### src/rtl/ts_channel_monitor_if.sv
// rtl/ts_channel_monitor_if.sv - TS byte stream bundle between source and channel monitor
interface ts_channel_monitor_if;
   logic [7:0] ts_data;
   logic       ts_valid;

   modport master (output ts_data, output ts_valid);
   modport slave  (input ts_data, input ts_valid);
endinterface

### src/rtl/ts_channel_monitor.sv
// rtl/ts_channel_monitor.sv - MPEG-2 TS sync acquisition, header parse and CC/TEI error counting
module ts_channel_monitor #(
   parameter int PKT_LEN    = 188,
   parameter int LOCK_COUNT = 3,
   parameter int LOSS_COUNT = 3,
   parameter int TIMEOUT    = 65535
) (
   input  logic                  clk,
   input  logic                  rst,
   ts_channel_monitor_if.slave   ts,
   input  logic [12:0]           pid_sel,
   input  logic                  clr_count,
   output logic                  signal_present,
   output logic [7:0]            err_count,
   output logic                  cc_err,
   output logic                  pkt_start
);
   localparam int IDX_W = $clog2(PKT_LEN);

   typedef enum logic [1:0] {HUNT, PRESYNC, LOCKED} state_t;

   state_t           state;
   logic [IDX_W-1:0] byte_idx;
   logic [7:0]       good;
   logic [7:0]       bad;
   logic [15:0]      idle;
   logic             hdr_ok;
   logic             tei;
   logic             cc_ok;
   logic             dup;
   logic [4:0]       pid_hi;
   logic [7:0]       pid_lo;
   logic [3:0]       last_cc;
   logic [12:0]      pid_sel_q;

   logic        is_sync;
   logic        at_zero;
   logic        last_idx;
   logic        timeout_hit;
   logic        loss_hit;
   logic        tei_hit;
   logic        cc_match;
   logic        cc_hit;
   logic        err_event;
   logic [3:0]  cc;
   logic [12:0] cur_pid;

   assign is_sync  = (ts.ts_data == 8'h47);
   assign at_zero  = (byte_idx == '0);
   assign last_idx = (byte_idx == IDX_W'(PKT_LEN - 1));
   assign cc       = ts.ts_data[3:0];
   assign cur_pid  = {pid_hi, pid_lo};

   // Timeout fires on the idle cycle that brings the counter to TIMEOUT, so it never
   // coincides with an accepted byte.
   assign timeout_hit = !ts.ts_valid && (idle == 16'(TIMEOUT - 1));
   assign loss_hit    = ts.ts_valid && (state == LOCKED) && at_zero && !is_sync
                        && (bad == 8'(LOSS_COUNT - 1));
   assign tei_hit     = ts.ts_valid && (state == LOCKED) && hdr_ok
                        && (byte_idx == IDX_W'(1)) && ts.ts_data[7];
   assign cc_match    = ts.ts_valid && (state == LOCKED) && hdr_ok
                        && (byte_idx == IDX_W'(3)) && (cur_pid == pid_sel)
                        && (cur_pid != 13'h1FFF) && !tei;

   always_comb begin
      cc_hit = 1'b0;
      if (cc_match && cc_ok) begin
         if (ts.ts_data[4]) begin
            // A single repeated CC is a legal duplicate; a second repeat is not.
            cc_hit = (cc == last_cc) ? dup : (cc != last_cc + 4'd1);
         end else begin
            cc_hit = (cc != last_cc);
         end
      end
   end

   assign err_event = (timeout_hit && (state == LOCKED)) || loss_hit || tei_hit || cc_hit;

   always_ff @(posedge clk or posedge rst) begin
      if (rst) begin
         state          <= HUNT;
         byte_idx       <= '0;
         good           <= 8'd0;
         bad            <= 8'd0;
         idle           <= 16'd0;
         hdr_ok         <= 1'b0;
         tei            <= 1'b0;
         cc_ok          <= 1'b0;
         dup            <= 1'b0;
         pid_hi         <= 5'd0;
         pid_lo         <= 8'd0;
         last_cc        <= 4'd0;
         pid_sel_q      <= 13'd0;
         signal_present <= 1'b0;
         err_count      <= 8'd0;
         cc_err         <= 1'b0;
         pkt_start      <= 1'b0;
      end else begin
         pkt_start <= 1'b0;
         cc_err    <= err_event;
         pid_sel_q <= pid_sel;

         if (ts.ts_valid) begin
            idle <= 16'd0;
         end else if (idle != 16'(TIMEOUT)) begin
            idle <= idle + 16'd1;
         end

         if (clr_count) begin
            err_count <= {7'd0, err_event};
         end else if (err_event && (err_count != 8'hFF)) begin
            err_count <= err_count + 8'd1;
         end

         if (timeout_hit) begin
            state          <= HUNT;
            signal_present <= 1'b0;
            hdr_ok         <= 1'b0;
            cc_ok          <= 1'b0;
            dup            <= 1'b0;
         end else if (ts.ts_valid) begin
            byte_idx <= last_idx ? '0 : byte_idx + IDX_W'(1);
            case (state)
               HUNT: begin
                  if (is_sync) begin
                     state    <= PRESYNC;
                     byte_idx <= IDX_W'(1);
                     good     <= 8'd1;
                  end
               end
               PRESYNC: begin
                  if (at_zero) begin
                     if (!is_sync) begin
                        state <= HUNT;
                        cc_ok <= 1'b0;
                        dup   <= 1'b0;
                     end else if (good == 8'(LOCK_COUNT - 1)) begin
                        state          <= LOCKED;
                        bad            <= 8'd0;
                        hdr_ok         <= 1'b1;
                        signal_present <= 1'b1;
                     end else begin
                        good <= good + 8'd1;
                     end
                  end
               end
               LOCKED: begin
                  if (at_zero) begin
                     if (is_sync) begin
                        bad       <= 8'd0;
                        hdr_ok    <= 1'b1;
                        pkt_start <= 1'b1;
                     end else begin
                        // A packet with a missing sync byte is not trusted for header parsing.
                        hdr_ok <= 1'b0;
                        if (loss_hit) begin
                           state          <= HUNT;
                           signal_present <= 1'b0;
                           cc_ok          <= 1'b0;
                           dup            <= 1'b0;
                        end else begin
                           bad <= bad + 8'd1;
                        end
                     end
                  end else if (hdr_ok) begin
                     if (byte_idx == IDX_W'(1)) begin
                        tei    <= ts.ts_data[7];
                        pid_hi <= ts.ts_data[4:0];
                     end else if (byte_idx == IDX_W'(2)) begin
                        pid_lo <= ts.ts_data;
                     end else if (cc_match) begin
                        last_cc <= cc;
                        cc_ok   <= 1'b1;
                        dup     <= cc_ok && ts.ts_data[4] && (cc == last_cc);
                     end
                  end
               end
               default: state <= HUNT;
            endcase
         end

         if (pid_sel != pid_sel_q) begin
            cc_ok <= 1'b0;
            dup   <= 1'b0;
         end
      end
   end
endmodule

### src/flat_wrapper.sv
// flat-port wrapper written by rule: the top's interface ports become plain ports
module ts_channel_monitor_flat 
#(
   parameter int PKT_LEN    = 188,
   parameter int LOCK_COUNT = 3,
   parameter int LOSS_COUNT = 3,
   parameter int TIMEOUT    = 65535
)
  (clk, rst, pid_sel, clr_count, signal_present, err_count, cc_err, pkt_start, ts_ts_data, ts_ts_valid);
  ts_channel_monitor_if ts_i ();
  input  logic clk;
  input  logic rst;
  input  logic [12:0] pid_sel;
  input  logic clr_count;
  output logic signal_present;
  output logic [7:0] err_count;
  output logic cc_err;
  output logic pkt_start;
  input wire logic [$bits(ts_i.ts_data)-1:0] ts_ts_data;
  input wire logic [$bits(ts_i.ts_valid)-1:0] ts_ts_valid;
  assign ts_i.ts_data = ts_ts_data;
  assign ts_i.ts_valid = ts_ts_valid;
  ts_channel_monitor #(.PKT_LEN(PKT_LEN), .LOCK_COUNT(LOCK_COUNT), .LOSS_COUNT(LOSS_COUNT), .TIMEOUT(TIMEOUT)) u_core (.clk(clk), .rst(rst), .ts(ts_i), .pid_sel(pid_sel), .clr_count(clr_count), .signal_present(signal_present), .err_count(err_count), .cc_err(cc_err), .pkt_start(pkt_start));
endmodule
### config.mk
export PLATFORM = ihp-sg13g2
export DESIGN_NAME = ts_channel_monitor_flat
export DESIGN_NICKNAME = d
export VERILOG_FILES = /design/src/rtl/ts_channel_monitor_if.sv /design/src/rtl/ts_channel_monitor.sv /design/src/flat_wrapper.sv
export SDC_FILE = /design/constraint.sdc
export NUM_CORES = 1
export LEC_CHECK = 0
export BUFFER_PORTS_ARGS = -buffer_cell sg13g2_buf_2
export CAP_MARGIN = 20
export CORE_MARGIN = 20
export CORE_UTILIZATION = 33
export DETAILED_ROUTE_END_ITERATION = 16
export PLACE_DENSITY = 0.62
export SYNTH_ARGS = -nofsm -noshare
export SYNTH_HDL_FRONTEND = slang
export SYNTH_SLANG_ARGS = --single-unit
### constraint.sdc
create_clock -name clk -period 2.1 [get_ports clk]
set_clock_uncertainty 0.1 [all_clocks]
set_input_delay 0.42 -clock clk [delete_from_list [all_inputs] [get_ports clk]]
set_output_delay 0.42 -clock clk [all_outputs]
set_load 0.05 [all_outputs]
### ihp-sg13g2_excerpts/config.mk
# Some lines of ihp-sg13g2/config.mk
# The design's config.mk overrides what is set with ?=.
export DONT_USE_CELLS += \
sg13g2_lgcp_1 \
sg13g2_sighold \
sg13g2_slgcp_1 \
sg13g2_dfrbp_2
export IO_PLACER_V ?= Metal2
export IO_PLACER_H ?= Metal3
export CORE_MARGIN ?= 17.5
export PLACE_DENSITY ?= 0.65
export MIN_ROUTING_LAYER    ?= Metal2
export MAX_ROUTING_LAYER    ?= Metal5
### ihp-sg13g2_excerpts/tech.lef
# Some lines of ihp-sg13g2/lef/sg13g2_tech.lef
LAYER Metal1
  TYPE ROUTING ;
  DIRECTION HORIZONTAL ;
  PITCH 0.42 ;
  WIDTH 0.16 ;
END Metal1
LAYER Metal2
  TYPE ROUTING ;
  DIRECTION VERTICAL ;
  PITCH 0.48 ;
  WIDTH 0.20 ;
END Metal2
LAYER Metal3
  TYPE ROUTING ;
  DIRECTION HORIZONTAL ;
  PITCH 0.42 ;
  WIDTH 0.20 ;
END Metal3
LAYER Metal4
  TYPE ROUTING ;
  DIRECTION VERTICAL ;
  PITCH 0.48 ;
  WIDTH 0.20 ;
END Metal4
LAYER Metal5
  TYPE ROUTING ;
  DIRECTION HORIZONTAL ;
  PITCH 0.42 ;
  WIDTH 0.20 ;
END Metal5
# Some lines of ihp-sg13g2/lef/sg13g2_stdcell.lef
SITE CoreSite
  CLASS CORE ;
  SIZE 0.48 BY 3.78 ;
END CoreSite
### ihp-sg13g2_excerpts/setRC.tcl
# Some lines of ihp-sg13g2/setRC.tcl
# kohm/um and pF/um, for estimates until the routed wires are extracted.
set_layer_rc -layer Metal2 -resistance 2.53519E-03 -capacitance 1.69121E-04
set_layer_rc -layer Metal3 -resistance 1.54329E-03 -capacitance 1.82832E-04
set_layer_rc -layer Metal4 -resistance 6.31424E-04 -capacitance 1.66454E-04
set_layer_rc -layer Metal5 -resistance 6.84051E-04 -capacitance 8.57431E-05
set_wire_rc -signal -resistance 2.07259E-03 -capacitance 1.73072E-04
set_wire_rc -clock -resistance 2.48603E-03 -capacitance 1.44812E-04
### ihp-sg13g2_excerpts/cells.lib
/* Excerpt of the cell library that the flow read, with its values unchanged. It holds, for a
   selection of cell families, the type with the most total area after synthesis of run 1. It also
   covers part of the worst setup path after layout of run 1. Some of that path's arcs have their
   delay table, with only the index points near the path's slews and loads. Of an arc's conditions,
   only those that set its delay on the path are kept. Everything else is left out. */
/* ihp-sg13g2/lib/sg13g2_stdcell_typ_1p20V_25C.lib */
library (sg13g2_stdcell_typ_1p20V_25C) {
  delay_model : table_lookup;
  capacitive_load_unit (1,pf);
  leakage_power_unit : "1pW";
  time_unit : "1ns";
  voltage_unit : "1V";
  nom_temperature : 25;
  nom_voltage : 1.2;
  operating_conditions (sg13g2_stdcell_typ_1p20V_25C) {
    process : 1;
    temperature : 25;
    voltage : 1.2;
  }
  lu_table_template (TIMING_DELAY_7x7ds1) {
    variable_1 : input_net_transition;
    variable_2 : total_output_net_capacitance;
  }
  cell (sg13g2_a21oi_1) {
    area : 9.072;
    pin (Y) {
      direction : "output";
      function : "!((A1*A2)+B1)";
      timing () {
        related_pin : "A2";
        timing_sense : negative_unate;
        timing_type : combinational;
        cell_fall (TIMING_DELAY_7x7ds1) {
          index_1 ("0.0966, 0.174");
          index_2 ("0.001, 0.0234");
          values ( \
            "0.0725252, 0.175583", \
            "0.0914559, 0.207923" \
          );
        }
      }
    }
    pin (A1) {
      direction : "input";
      capacitance : 0.00301392;
    }
    pin (A2) {
      direction : "input";
      capacitance : 0.00304949;
    }
    pin (B1) {
      direction : "input";
      capacitance : 0.00287829;
    }
  }
  cell (sg13g2_and4_1) {
    area : 14.5152;
    pin (X) {
      direction : "output";
      function : "(A*B*C*D)";
      timing () {
        related_pin : "C";
        timing_sense : positive_unate;
        timing_type : combinational;
        cell_rise (TIMING_DELAY_7x7ds1) {
          index_1 ("0.174, 0.3294");
          index_2 ("0.001, 0.0234");
          values ( \
            "0.185561, 0.270213", \
            "0.219531, 0.307341" \
          );
        }
      }
    }
    pin (A) {
      direction : "input";
      capacitance : 0.00236977;
    }
    pin (B) {
      direction : "input";
      capacitance : 0.00249579;
    }
    pin (C) {
      direction : "input";
      capacitance : 0.00249119;
    }
    pin (D) {
      direction : "input";
      capacitance : 0.00249915;
    }
  }
  cell (sg13g2_buf_2) {
    area : 9.072;
    pin (X) {
      direction : "output";
      function : "A";
      timing () {
        related_pin : "A";
        timing_sense : positive_unate;
        timing_type : combinational;
        cell_rise (TIMING_DELAY_7x7ds1) {
          index_1 ("0.0186, 0.0966");
          index_2 ("0.001, 0.0468");
          values ( \
            "0.0560683, 0.126202", \
            "0.0935084, 0.164723" \
          );
        }
      }
    }
    pin (A) {
      direction : "input";
      capacitance : 0.00261926;
    }
  }
  cell (sg13g2_dfrbpq_1) {
    area : 48.9888;
    cell_leakage_power : 510.516;
    pin (Q) {
      direction : "output";
      function : "IQ";
      timing () {
        related_pin : "CLK";
        timing_sense : non_unate;
        timing_type : rising_edge;
        cell_fall (TIMING_DELAY_7x7ds1) {
          index_1 ("0.0186, 0.0966, 0.174");
          index_2 ("0.0234, 0.039");
          values ( \
            "0.209118, 0.243731", \
            "0.246853, 0.281603", \
            "0.272107, 0.306819" \
          );
        }
      }
    }
    pin (CLK) {
      direction : "input";
      capacitance : 0.00276968;
    }
    pin (D) {
      direction : "input";
      capacitance : 0.00141962;
    }
    pin (RESET_B) {
      direction : "input";
      capacitance : 0.00508666;
    }
    ff (IQ,IQN) {
      clear : "RESET_B'";
      clocked_on : "CLK";
      next_state : "D";
    }
  }
  cell (sg13g2_mux2_1) {
    area : 18.144;
    cell_leakage_power : 246.339;
    pin (X) {
      direction : "output";
      function : "(!S*A0)+(S*A1)";
    }
    pin (A0) {
      direction : "input";
      capacitance : 0.00278055;
    }
    pin (A1) {
      direction : "input";
      capacitance : 0.00288461;
    }
    pin (S) {
      direction : "input";
      capacitance : 0.00505031;
    }
  }
  cell (sg13g2_nor3_1) {
    area : 9.072;
    pin (Y) {
      direction : "output";
      function : "!(A+B+C)";
      timing () {
        related_pin : "B";
        timing_sense : negative_unate;
        timing_type : combinational;
        cell_rise (TIMING_DELAY_7x7ds1) {
          index_1 ("0.0186, 0.0966");
          index_2 ("0.001, 0.0234");
          values ( \
            "0.0713288, 0.270165", \
            "0.0964829, 0.298894" \
          );
        }
      }
    }
    pin (A) {
      direction : "input";
      capacitance : 0.00301098;
    }
    pin (B) {
      direction : "input";
      capacitance : 0.00302226;
    }
    pin (C) {
      direction : "input";
      capacitance : 0.00289876;
    }
  }
  cell (sg13g2_o21ai_1) {
    area : 9.072;
    pin (Y) {
      direction : "output";
      function : "!((A1+A2)*B1)";
      timing () {
        related_pin : "B1";
        timing_sense : negative_unate;
        timing_type : combinational;
        when : "(!A1 * A2)";
        cell_rise (TIMING_DELAY_7x7ds1) {
          index_1 ("0.0966, 0.174");
          index_2 ("0.001, 0.0234, 0.039");
          values ( \
            "0.049992, 0.147256, 0.200681", \
            "0.0625123, 0.18345, 0.241251" \
          );
        }
      }
    }
    pin (A1) {
      direction : "input";
      capacitance : 0.00337155;
    }
    pin (A2) {
      direction : "input";
      capacitance : 0.0033406;
    }
    pin (B1) {
      direction : "input";
      capacitance : 0.00320963;
    }
  }
  cell (sg13g2_xor2_1) {
    area : 14.5152;
    cell_leakage_power : 184.817;
    pin (X) {
      direction : "output";
      function : "(A^B)";
    }
    pin (A) {
      direction : "input";
      capacitance : 0.00574527;
    }
    pin (B) {
      direction : "input";
      capacitance : 0.00513561;
    }
  }
}
After elaboration in Yosys (flattened, before gate mapping)
Cells that the tools add are included.
Storage, ports and cells
  logic and storage cells: 181
  bits in registers: 87
  output and inout bits: 11
Cells by class
  bitwise gates (word level): 4
  muxes and demuxes: 70
  reduce and logical (&&, ||, !) cells: 43
  eq/ne operators: 41
  add/subtract/negate cells: 6
Operators with widths (number)
  $mux 8: 15
  $mux 1: 37
  $add 8x1->8 const B: 4
  $eq 8x2->1 const B: 4
  $mux 16: 2
  $pmux 8 s2: 2
  $reduce_and 8->1: 3
  $reduce_and 7->1: 3
  $mux 2: 9
  $ne 3x1->1 const B: 6
  $logic_and 1x1->1: 17
  $add 16x1->16 const B: 1
  $eq 16x16->1 const B: 1
  $ne 16x16->1 const B: 1
  $eq 13x13->1: 1
  $ne 13x13->1: 1
  $ne 13x13->1 const B: 1
  $reduce_and 6->1: 2
  $ne 2x1->1 const B: 5
  $ne 5x2->1 const B: 2
  $ne 5x3->1 const B: 2
  $ne 5x5->1 const B: 2
  $reduce_and 10->1: 1
  $reduce_bool 2->1: 5
  other kinds (24): 37

Depth between registers and ports, before layout
Gate-level depths: netlist of run 1.
  word-level depth: 16
  mapped depth: 12

Worst setup path before layout of run 1
OpenSTA, ideal clock, no wires.
  path type: in2reg
  from: input port ts_ts_valid
  to: register u_core.err_count[3]
  stages: 10
  path slack: 0.247 ns
  buffers on the path: 3
  arrival: 1.614 ns
  required time: 1.862 ns
  library setup time: 0.138 ns
  cells stage by stage: buf_1 -> nand3_1 -> nand2b_1 -> nor3_1 -> nand4_1 -> buf_4 -> o21ai_1 -> buf_8 -> nand4_1 -> a221oi_1
On the way
  cells in the longest elaborated chain, start to end: 11
RTL lines
  start: declaration: line flat_wrapper.sv:20  | input wire logic [$bits(ts_i.ts_valid)-1:0] ts_ts_valid;
  $logic_and 1x1->1: line ts_channel_monitor.sv:57, ts_channel_monitor.sv:59, ts_channel_monitor.sv:61
  $logic_and 1x1->1: line ts_channel_monitor.sv:59, ts_channel_monitor.sv:61
  $logic_and 1x1->1 (2 in series): line ts_channel_monitor.sv:62  | && (byte_idx == IDX_W'(3)) && (cur_pid == pid_sel)
  $logic_and 1x1->1 (2 in series): line ts_channel_monitor.sv:63  | && (cur_pid != 13'h1FFF) && !tei;
  $logic_and 1x1->1: line ts_channel_monitor.sv:67  | if (cc_match && cc_ok) begin
  $mux 1: line ts_channel_monitor.sv:67
  $logic_or 1x1->1 (*): line ts_channel_monitor.sv:77  | assign err_event = (timeout_hit && (state == LOCKED)) || loss_hit || tei_hit || cc_hit;
  $logic_and 1x1->1 (*): line ts_channel_monitor.sv:111  | end else if (err_event && (err_count != 8'hFF)) begin
  $reduce_bool 2->1 (no line) (*)
  end signal: assignment: line ts_channel_monitor.sv:110  | err_count <= {7'd0, err_event};
  end signal: assignment: line ts_channel_monitor.sv:112  | err_count <= err_count + 8'd1;
  end: declaration: line ts_channel_monitor.sv:14  | output logic [7:0] err_count,
Every way passes the cells marked *; elsewhere a longest branch is shown, timed or not.
A chain may end at the register's enable or synchronous reset.

Worst setup path after layout of run 1
  from: register u_core.byte_idx[4]
  to: register u_core.err_count[5]
On the way
  cells in the longest elaborated chain, start to end: 10
RTL lines
  start: declaration: line ts_channel_monitor.sv:23  | logic [IDX_W-1:0] byte_idx;
  start signal: assignment: line ts_channel_monitor.sv:122  | byte_idx <= last_idx ? '0 : byte_idx + IDX_W'(1);
  $eq 8x2->1: line ts_channel_monitor.sv:62
  $logic_and 1x1->1 (2 in series): line ts_channel_monitor.sv:62
  $logic_and 1x1->1 (2 in series): line ts_channel_monitor.sv:63
  $logic_and 1x1->1: line ts_channel_monitor.sv:67
  $mux 1: line ts_channel_monitor.sv:67
  $logic_or 1x1->1 (*): line ts_channel_monitor.sv:77
  $logic_and 1x1->1 (*): line ts_channel_monitor.sv:111
  $reduce_bool 2->1 (no line) (*)
Marked as above.

Use of the excerpt's cells after synthesis of run 1
Cells by type
  dfrbpq_1: number 87, total area 4262.0 sq um
  mux2_1: number 24, total area 435.5 sq um
  xor2_1: number 30, total area 435.5 sq um
  o21ai_1: number 33, total area 299.4 sq um
  nor3_1: number 19, total area 172.4 sq um
  a21oi_1: number 15, total area 136.1 sq um
  and4_1: number 7, total area 101.6 sq um
  buf_2: number 4, total area 36.3 sq um
  other types (23): number 267, total area 2540.0 sq um
  total: number 486, total area 8418.6 sq um

Cell delays on the worst setup path of the routed design of run 1
With extracted wires. A load is pins plus wire; the timer also models wire resistance, so a delay can differ from the table's value at that load.
Start of the path
  path type: reg2reg
  launch clock arrival: 0.2936 ns
Arcs
  dfrbpq_1: pins CLK->Q, transitions rise->fall, wire delay to the input 0.0000 ns, input transition 0.0278 ns, load capacitance 0.0305 pF, arc delay 0.2290 ns, arrival at the output 0.5226 ns
  nor4_2: pins B->Y, transitions fall->rise, wire delay to the input 0.0006 ns, input transition 0.0991 ns, load capacitance 0.0156 pF, arc delay 0.2201 ns, arrival at the output 0.7434 ns
  and4_1: pins C->X, transitions rise->rise, wire delay to the input 0.0002 ns, input transition 0.1876 ns, load capacitance 0.0142 pF, arc delay 0.2382 ns, arrival at the output 0.9817 ns
  buf_1: pins A->X, transitions rise->rise, wire delay to the input 0.0003 ns, input transition 0.0816 ns, load capacitance 0.0154 pF, arc delay 0.1189 ns, arrival at the output 1.1009 ns
  and2_1: pins A->X, transitions rise->rise, wire delay to the input 0.0001 ns, input transition 0.0713 ns, load capacitance 0.0238 pF, arc delay 0.1586 ns, arrival at the output 1.2597 ns
  a221oi_1: pins B1->Y, transitions rise->fall, wire delay to the input 0.0002 ns, input transition 0.1052 ns, load capacitance 0.0095 pF, arc delay 0.1202 ns, arrival at the output 1.3802 ns
  o21ai_1: pins B1->Y, transitions fall->rise, wire delay to the input 0.0002 ns, input transition 0.1209 ns, load capacitance 0.0034 pF, arc delay 0.0651 ns, arrival at the output 1.4454 ns
  buf_2: pins A->X, transitions rise->rise, wire delay to the input 0.0000 ns, input transition 0.0853 ns, load capacitance 0.0330 pF, arc delay 0.1374 ns, arrival at the output 1.5828 ns
  buf_1: pins A->X, transitions rise->rise, wire delay to the input 0.0008 ns, input transition 0.0774 ns, load capacitance 0.0248 pF, arc delay 0.1446 ns, arrival at the output 1.7282 ns
  a21oi_1: pins A2->Y, transitions rise->fall, wire delay to the input 0.0002 ns, input transition 0.1073 ns, load capacitance 0.0037 pF, arc delay 0.0878 ns, arrival at the output 1.8162 ns
  nor3_1: pins B->Y, transitions fall->rise, wire delay to the input 0.0000 ns, input transition 0.0506 ns, load capacitance 0.0027 pF, arc delay 0.0967 ns, arrival at the output 1.9129 ns
At the end point
  arrival: 1.9129 ns
  required time: 2.1636 ns
  path slack: 0.2508 ns

==> results of run 1 <==
critical path, stage by stage, from the launching register on:
cell and delay, ns:
dfrbpq_1 0.23, nor4_2 0.22, and4_1 0.24, buf_1 0.12, and2_1 0.16, a221oi_1 0.12, o21ai_1 0.07, buf_2 0.14
buf_1 0.14, a21oi_1 0.09, nor3_1 0.10
cells in the final DEF, fill, tap and decap left out:
cell,Yosys,layout
buf_1,17,48
nor3_1,19,19
nand3b_1,4,4
nor2_1,38,38
xnor2_1,18,18
xor2_1,30,30
nand3_1,20,20
inv_1,21,29
nand2b_1,12,12
a21oi_2,1,1
buf_8,4,1
mux2_1,24,24
o21ai_1,33,33
and4_1,7,7
buf_2,4,36
nand4_1,20,20
nor2b_1,10,10
a21oi_1,15,15
nor4_2,3,3
nor4_1,15,15
or4_1,2,2
and2_1,18,18
inv_2,0,1
a221oi_1,4,4
or2_1,4,4
buf_16,0,16
nand2_1,39,39
dfrbpq_1,87,87
a22oi_1,5,5
nor2b_2,1,1
a21o_1,2,2
and3_1,8,8
power breakdown:
part | internal (mW) | switching, mW
clock | 1.15 | 0.523
combinational | 0.0967 | 0.124
sequential | 2.31 | 0.0543
total | 3.56 | 0.701
metal layers:
metal	vias to the layer above	GRT usage (%)
Metal1	1928	-
Metal2	1641	13.0
Metal3	78	7.47
Metal4	0	0.0225
Metal5	-	0
stage by stage:
stage | cell area [µm²] | power [mW] | worst slack (ns) | hold WS [ns]
floorplan | 8420 | 2.55 | 0.247 | 0.181
CTS | 9630 | 4.30 | 0.231 | 0.104
finish | 9630 | 4.26 | 0.251 | 0.129
global route | 9630 | 4.39 | 0.0974 | 0.103
detailed placement | 8830 | 2.61 | 0.0826 | 0.196
global placement | 8830 | 2.60 | 0.126 | 0.202
path summary, 6_finish.rpt:
kind                                         to  depth (start not counted)
max                         u_core.err_count[5]                         10
min                        u_core.pid_sel_q[10]                          1
max reg2reg                 u_core.err_count[5]                         10
min reg2reg                 u_core.err_count[5]                          2
max in group asynchronous      u_core.pid_lo[7]                          4
min in group asynchronous   u_core.err_count[6]                          2
sequential cells by signal, indices dropped and copies added (netlist names), 2 cells and up:
signal / flops
u_core.err_count: 8
u_core.pid_hi: 5
u_core.good: 8
u_core.last_cc: 4
u_core.pid_sel_q: 13
u_core.bad: 8
u_core.idle: 16
u_core.state: 2
u_core.pid_lo: 8
u_core.byte_idx: 8
layout make-up:
| cell class | count | area, µm² | area share (%) |
|---|---|---|---|
| flip-flops and latches | 87 | 4260 | 44.3 |
| multi-input cells | 352 | 3770 | 39.2 |
| clock buffers | 17 | 749 | 7.79 |
| repair buffers | 84 | 675 | 7.01 |
| inverters | 21 | 116 | 1.21 |
| clock inverters | 9 | 49.0 | 0.509 |
logic make-up (layout without fill, tap and decap cells):
family	Yosys count	count (layout)	synth area share (%)
AOI/OAI and AO/OA	60	60	6.98
buffers and inverters	47	131	4.55
muxes	24	24	5.17
xor gates and xnor gates	48	48	8.28
and+or+nand+nor	220	220	24.4
DFF	87	87	50.6
==> run_results.csv, run 1 <==
group,metric,value,unit
final_layout,fin_util,39.0,%
floorplan,nWellTaps,0,
routing,vias,3647,
global_route,first_global_vias,3763,
routing,wl_metal2,7920,µm
clock_network,clk_pin_slew,0.03,ns
setup_path,critical_path_required,2.16,ns
final_layout,diodes,0,
yosys,synth_area,8420,µm²
place,place.detailed.instances,544,
place,io_buffers,35,
yosys,ys_seq_area_share,50.6,%
place,routabilityCongestion,0.454,
timing,slew_violations,0,
routing,viasPerCell,6.40,
final_layout,drive_gt1_share,10.4,%
yosys,synth-seq-cells,87,
yosys,yosysWarnings,1,
setup_path,cp_max_fo,7,
setup_path,critPathLaunchType,"flip-flop",
final_layout,final_nets,588,
routing,drtIter0Drc,203,
clock_network,cts.sinks,87,
global_route,grt_pass1_wl,23100,µm
final_layout,area_delta_synth_final,14.3,%
global_route,grt_overflow,0,
global_route,grt_max_degree,17,
timing,fin_crit_sh,88.1,%
yosys,yosysTopAreaCellShare,50.6,%
floorplan,io_pins,36,
timing,min_period,1.85,ns
place,post-dp-hpwl,11200,µm
clock_network,clk_latency,0.30,ns
routing,metal3WireLength,5990,µm
routing,metal4WireLength,397,µm
routing,wl,14300,µm
clock_network,cts_buffers,17,
setup_path,reg2reg_slack,0.25,ns
floorplan,initial_utilization,34.1,%
pwr,power_density,443,nW/µm²
setup_path,end_kind,"flip-flop",
timing,fmax,0.541,GHz
floorplan,die_w,200,µm
outcome,status,"finished, violations left",
pwr,ir_worst_vdd,7600,µV
global_route,antenna_found_initial,0,
yosys,synthCells,486,
timing,hold_viol,0,
yosys,synth_nets,511,
routing,wl_per_cell,25.1,µm
timing,finalSetupViolations,0,
setup_path,critPathLaunch,"u_core.byte_idx[4]",
routing,top_layer,"Metal4",
routing,drc_errors,0,
floorplan,dieArea,39900,µm²
yosys,ys_top_cells_by_count,"87 x dfrbpq_1, 39 x nand2_1, 38 x nor2_1",
final_layout,fill_cells,1529,
timing,rsz0062_at_grt,"no",
clock_network,cts_tree,"done",
hold_path,hp-start,"pid_sel[10]",
clock_network,root_buffer,"buf_8",
clock_network,cts_max_level,4,
clock_network,holdBufCountCts,0,
clock_network,clk_path_buf_depth,2,
hold_path,hp-class,"in2reg",
outcome,violations,"fanout limit",
floorplan,die_h,200,µm
floorplan,fp-row-count,41,
routing,ant_nets,0,
timing,drv_fanout,1,
clock_network,cts_resized,0,
clock_network,cts_setup_buffers,0,
yosys,syn_area_per_cell,17.3,µm²
flow_run,drv_cap,0,
yosys,ys_types,31,
floorplan,core,24700,µm²
yosys,netlist_top_cells_area,"dfrbpq_1 51%, xor2_1 5.2%, mux2_1 5.2%, o21ai_1 3.6%, nand2_1 3.4%",
setup_path,worstPathArrival,1.91,ns
yosys,synth.most_common_cell,"dfrbpq_1",
yosys,synthFlopType,"dfrbpq_1",
timing,setup_tns,0,ns
global_route,grt_util_all_layers,4.97,%
pwr,leakage,993,nW
yosys,yosys.area.top_type,"dfrbpq_1",
routing,dr.pass1.iters,5,
setup_path,rr_startpoint,"u_core.byte_idx[4]",
final_layout,layout.cells.non_filler,570,
timing,tightest_slew,0.283,ns
setup_path,crit_type,"reg2reg",
timing,relSlewSlack,88.7,%
Power figures use the tool's default switching activity.
==> inputs of run 2 (changes only) <==
--- a/config.mk
+++ b/config.mk
@@ -7,10 +7,11 @@
 export LEC_CHECK = 0
 export BUFFER_PORTS_ARGS = -buffer_cell sg13g2_buf_2
 export CAP_MARGIN = 20
+export CORE_ASPECT_RATIO = 2
 export CORE_MARGIN = 20
 export CORE_UTILIZATION = 33
 export DETAILED_ROUTE_END_ITERATION = 16
-export PLACE_DENSITY = 0.62
+export PLACE_DENSITY = 0.61
 export SYNTH_ARGS = -nofsm -noshare
 export SYNTH_HDL_FRONTEND = slang
 export SYNTH_SLANG_ARGS = --single-unit
==> constraint.sdc (replaced) <==
create_clock -name clk -period 2.4 [get_ports clk]
set_clock_uncertainty 0.1 [all_clocks]
set_input_delay 0.48 -clock clk [delete_from_list [all_inputs] [get_ports clk]]
set_output_delay 0.48 -clock clk [all_outputs]
set_load 0.01 [all_outputs]
==> run_results.csv, run 2 (same netlist as run 1, synthesis figures left out) <==
group,metric,value,unit
timing,rsz0062_at_grt,"no",
setup_path,slowest_delay,0.29,ns
final_layout,drive_gt1_share,11.6,%
timing,hold_viol,0,
place,routabilityCongestion,0.511,
timing,setup_tns,0,ns
clock_network,root_buffer,"buf_8",
clock_network,cts_max_level,4,
setup_path,cp_max_fo,7,
setup_path,crit_family,"simple AND/OR/NAND/NOR gates",
timing,post-route-worst-setup-slack,0.286,ns
timing,relSlewSlack,86.1,%
setup_path,worstPathCellList,"nor4_2 -> and4_1 -> nor2b_2 -> nand4_1 -> o21ai_1 -> buf_1 -> buf_1 -> a21oi_1 -> nor3_1",
timing,tightest_slew,0.349,ns
routing,viasPerCell,6.75,
setup_path,crit_type,"reg2reg",
hold_path,hp-class,"in2reg",
timing,min_period,2.11,ns
floorplan,io_pins,36,
final_layout,final_cell_mix,"87 x dfrbpq_1, 39 x nand2_1, 38 x nor2_1",
routing,wl,16100,µm
clock_network,cts_resized,0,
pwr,leakage,1020,nW
floorplan,dieArea,40700,µm²
clock_network,cts_buffers,25,
clock_network,clk_path_buf_depth,3,
timing,fmax,0.473,GHz
timing,drv_fanout,0,
setup_path,worstPathArrival,2.16,ns
clock_network,cts_tree,"done",
floorplan,die_w,153,µm
final_layout,largest_reg_flops,16,
setup_path,rr_startpoint,"u_core.byte_idx[4]",
routing,dr.pass1.iters,4,
clock_network,cts.sinks,87,
place,post-dp-hpwl,12500,µm
global_route,grt_use_metal3,6.23,%
setup_path,r2r_cells,9,
routing,drc_errors,0,
routing,wl_per_cell,28.8,µm
final_layout,regMostFlops,"u_core.idle",
final_layout,area_delta_synth_final,13.0,%
global_route,grt_max_degree,9,
global_route,grt_pass1_wl,25200,µm
global_route,grt_use_metal2,16.5,%
floorplan,nWellTaps,0,
global_route,first_global_vias,3688,
timing,finalSetupViolations,0,
hold_path,min_to,"u_core.pid_sel_q[10]",
outcome,status,"finished, final reports clean",
global_route,grt_overflow,0,
pwr,ir_worst_vdd,3190,µV
flow_run,drv_cap,0,
setup_path,reg2reg_to,"u_core.err_count[5]",
floorplan,initial_utilization,33.6,%
hold_path,hp-start,"pid_sel[10]",
clock_network,clk_latency,0.28,ns
routing,ant_nets,0,
clock_network,cts_setup_buffers,0,
setup_path,reg2reg_slack,0.29,ns
global_route,grt_util_all_layers,5.45,%
global_route,antenna_found_initial,0,
clock_network,holdBufCountCts,0,
place,io_buffers,35,
place,place_ws,0.175,ns
routing,vias,3780,
floorplan,core,25000,µm²
final_layout,mostFrequentLayoutCell,"dfrbpq_1",
global_route,grt_use_metal4,0.547,%
setup_path,end_kind,"flip-flop",
clock_network,clk_pin_slew,0.03,ns
final_layout,top_regs,"u_core.idle: 16 flops, u_core.pid_sel_q: 13 flops",
setup_path,crit_slowest_cell,"and4_1",
setup_path,worst-path-stages,9,
setup_path,crit_buf_inv,2,
routing,drtIter0Drc,235,
floorplan,die_h,266,µm
setup_path,critical_path_required,2.45,ns
setup_path,crit_path_frequent_cell,"buf_1",
global_route,grt-busiest-layer,"Metal2",
setup_path,critPathLaunchType,"flip-flop",
hold_path,hold_depth,1,
timing,slew_violations,0,
timing,fin_crit_sh,88.1,%
pwr,power_density,396,nW/µm²
final_layout,final_nets,580,
final_layout,diodes,0,
floorplan,fp-row-count,59,
## run 2: worst max-delay path by stage
stage,startpoint,end
6_report,u_core.byte_idx[4],u_core.err_count[5]
5_1_grt,u_core.byte_idx[4],u_core.err_count[4]
4_1_cts,u_core.byte_idx[4],u_core.err_count[5]
3_5_place_dp,pid_sel[5],u_core.err_count[5]
3_3_place_gp,pid_sel[5],u_core.err_count[4]
2_1_floorplan,rst,u_core.bad[0]
## run 2: area by class of cell
class	count	area, µm²
fill	1561	15500
clock inverter	7	38.1
timing repair buffer	68	557
clock buffer	25	764
sequential	87	4260
multi-input combinational	352	3770
inverter	21	114
## run 2: per-layer routing
layer   up-vias  routed length (µm)
Metal5        -                   5
Metal4        2                 926
Metal3      102                5570
Metal2     1771                9600
Metal1     1905                   -
## run 2: metrics by stage
step           cells  cell area, µm²  hold slack [ns]  total power, mW  util, %
3_3_place_gp     528            8710            0.202             2.28     34.8
4_1_cts          560            9510            0.183             3.78     38.0
5_1_grt          560            9510            0.181             3.87     38.0
6_report         560            9510            0.208             3.77     38.0
2_1_floorplan    486            8420            0.181             2.24        -
3_5_place_dp     528            8710            0.209             2.29     34.8
## run 2: power by group
part           internal, mW  total, mW  switching [mW]
Sequential             2.02       2.07          0.0498
Clock                  1.01       1.49           0.482
Combinational        0.0809      0.199           0.119
==> inputs of run 3 (changes only) <==
--- a/config.mk
+++ b/config.mk
@@ -5,13 +5,14 @@
 export SDC_FILE = /design/constraint.sdc
 export NUM_CORES = 1
 export LEC_CHECK = 0
+export ABC_AREA = 1
 export BUFFER_PORTS_ARGS = -buffer_cell sg13g2_buf_2
 export CAP_MARGIN = 20
 export CORE_ASPECT_RATIO = 2
 export CORE_MARGIN = 20
-export CORE_UTILIZATION = 33
+export CORE_UTILIZATION = 65
 export DETAILED_ROUTE_END_ITERATION = 16
-export PLACE_DENSITY = 0.61
+export PLACE_DENSITY = 0.95
 export SYNTH_ARGS = -nofsm -noshare
 export SYNTH_HDL_FRONTEND = slang
 export SYNTH_SLANG_ARGS = --single-unit
==> run_results.csv, run 3 <==
group,metric,value,unit
outcome,status,"finished, violations left",
outcome,violations,"fanout limit",
setup_path,crit_type,"reg2reg",
floorplan,core,13000,µm²
clock_network,cts_buffers,17,
timing,fin_crit_sh,72.3,%
place,routabilityCongestion,0.495,
global_route,antenna_found_initial,0,
floorplan,dieArea,25000,µm²
timing,setup_tns,0,ns
hold_path,hp-start,"u_core.idle[7]",
global_route,grt_pass1_wl,27300,µm
setup_path,crit_family,"simple AND/OR/NAND/NOR gates",
setup_path,worstPathCellList,"nor2_1 -> nand2_1 -> nor2_2 -> nand2_2 -> a221oi_1 -> buf_1 -> nand3b_1 -> o21ai_1",
floorplan,die_w,122,µm
routing,metal3WireLength,5650,µm
final_layout,final_cell_mix,"120 x nand2_1, 95 x inv_1, 87 x dfrbpq_1",
final_layout,final_nets,722,
global_route,grt_max_degree,17,
setup_path,end_kind,"flip-flop",
yosys,synth.most_common_cell,"nand2_1",
timing,min_period,1.73,ns
setup_path,worstPathArrival,1.80,ns
routing,wl,17500,µm
final_layout,area_delta_synth_final,13.4,%
clock_network,holdBufCountCts,0,
yosys,synth-seq-cells,87,
final_layout,fin_util,76.9,%
yosys,ys_seq_area_share,48.5,%
final_layout,diodes,0,
pwr,ir_worst_vdd,5150,µV
yosys,yosysTopAreaCellShare,48.5,%
clock_network,clk_path_buf_depth,2,
routing,metal4WireLength,2170,µm
place,io_buffers,35,
yosys,synth_area,8790,µm²
pwr,leakage,260,nW
timing,holdWs,0.186,ns
timing,rsz0062_at_grt,"no",
yosys,ys_top_cells_by_count,"120 x nand2_1, 87 x dfrbpq_1, 86 x inv_1",
setup_path,reg2reg_slack,0.67,ns
setup_path,critical_path_required,2.47,ns
clock_network,clk_pin_slew,0.03,ns
pwr,power_density,399,nW/µm²
clock_network,cts_resized,0,
yosys,ys_types,31,
routing,ant_nets,0,
routing,wl_per_cell,24.9,µm
timing,drv_fanout,1,
yosys,synthCells,629,
clock_network,cts_setup_buffers,0,
final_layout,mostFrequentLayoutCell,"nand2_1",
setup_path,slowest_delay,0.40,ns
setup_path,reg2reg_to,"u_core.good[3]",
global_route,grt_util_all_layers,9.86,%
final_layout,fin_area,9970,µm²
yosys,yosysWarnings,1,
hold_path,hold_depth,2,
yosys,yosys.area.top_type,"dfrbpq_1",
timing,finalSetupViolations,0,
clock_network,cts_max_level,4,
final_layout,multi_input_area,3890,µm²
global_route,grt_overflow,0,
global_route,first_global_vias,4237,
timing,slew_violations,0,
yosys,netlist_top_cells_area,"dfrbpq_1 49%, nand2_1 9.9%, nor2_1 6.0%, o21ai_1 5.5%, inv_1 5.3%",
final_layout,regMostFlops,"u_core.idle",
hold_path,min_to,"u_core.idle[7]",
setup_path,cp_max_fo,8,
floorplan,nWellTaps,0,
setup_path,r2r_cells,8,
clock_network,cts.sinks,87,
yosys,synth_nets,654,
routing,wl_metal2,9610,µm
final_layout,largest_reg_flops,16,
flow_run,drv_cap,0,
final_layout,fill_cells,511,
yosys,syn_area_per_cell,14.0,µm²
hold_path,hp-class,"reg2reg",
floorplan,fp-row-count,42,
timing,fmax,0.577,GHz
setup_path,critPathLaunchType,"flip-flop",
clock_network,clk_latency,0.30,ns
clock_network,root_buffer,"buf_8",
clock_network,cts_tree,"done",
floorplan,io_pins,36,
routing,drc_errors,0,
routing,dr.pass1.iters,5,
setup_path,crit_slowest_cell,"a221oi_1",
floorplan,initial_utilization,67.8,%
place,placed_area,9170,µm²
final_layout,seq_area,4260,µm²
place,post-dp-hpwl,13200,µm
routing,drtIter0Drc,416,
timing,tightest_slew,0.408,ns
timing,relSlewSlack,83.7,%
setup_path,crit_buf_inv,1,
yosys,synthFlopType,"dfrbpq_1",
floorplan,die_h,204,µm
timing,hold_viol,0,
setup_path,rr_startpoint,"u_core.byte_idx[6]",
routing,vias,4743,
routing,viasPerCell,6.74,
final_layout,drive_gt1_share,10.8,%
final_layout,top_regs,"u_core.idle: 16 flops, u_core.pid_sel_q: 13 flops",
## run 3: cell count changes in the layout (fill, tap and decap cells not counted), sizes merged, moves of 11 or more
cell,before,now
nor4,18,3
buf,93,77
nor2,38,78
mux2,24,2
nand3,20,45
and2,18,1
o21ai,33,53
a21oi,16,27
nand2,39,129
xor2,30,8
inv,28,101
## run 3: where the power goes
part / switching (mW) / total, mW / internal, mW
logic: 0.205 / 0.323 / 0.119
clock network: 0.458 / 1.47 / 1.01
registers: 0.0666 / 2.19 / 2.12
## run 3: metrics by stage
| stage | power, mW | cells | setup slack (ns) |
|---|---|---|---|
| final | 3.98 | 704 | 0.666 |
| after CTS | 3.99 | 704 | 0.715 |
| after global placement | 2.49 | 678 | 0.528 |
| after detailed placement | 2.52 | 678 | 0.467 |
| after floorplan | 2.42 | 629 | 0.107 |
| after global routing | 4.10 | 704 | 0.579 |
## run 3: layout make-up
type	instances	area share (%)
Multi-Input combinational cell	439	39.0
Inverter	92	5.17
Timing Repair Buffer	60	5.02
Clock buffer	17	7.52
Clock inverter	9	0.492
Sequential cell	87	42.8
## run 3: worst max-delay path by stage
stage	depth (start not counted)	slack (ns)	end	from
after global routing	8	0.58	u_core.good[3]	u_core.byte_idx[6]
final	8	0.67	u_core.good[3]	u_core.byte_idx[6]
after detailed placement	11	0.47	u_core.bad[5]	ts_ts_data[3]
after floorplan	1	0.11	u_core.bad[0]	rst
after global placement	9	0.53	u_core.good[3]	ts_ts_data[3]
after CTS	8	0.71	u_core.good[3]	u_core.byte_idx[6]
## run 3: tightest hold or removal path, stage by stage, from the launching register on
cell,delay (ns)
dfrbpq_1,0.18
a21oi_1,0.04
nor3_1,0.03
## run 3: metal layers
layer	vias up	GRT usage (%)	part of all wire [%]
Metal5	-	0	0.59
Metal4	8	1.17	12
Metal3	338	10.9	32
Metal2	2153	29.2	55
Metal1	2244	-	-
## run 3: kinds of logic after synthesis
logic type                Yosys count  synth area share, %
and+or+nand+nor                   328                 30.9
buffers and inverters             103                 7.23
DFF                                87                 48.5
AOI/OAI and AO/OA                  85                 8.96
xor gates and xnor gates           24                 3.96
muxes                               2                0.413
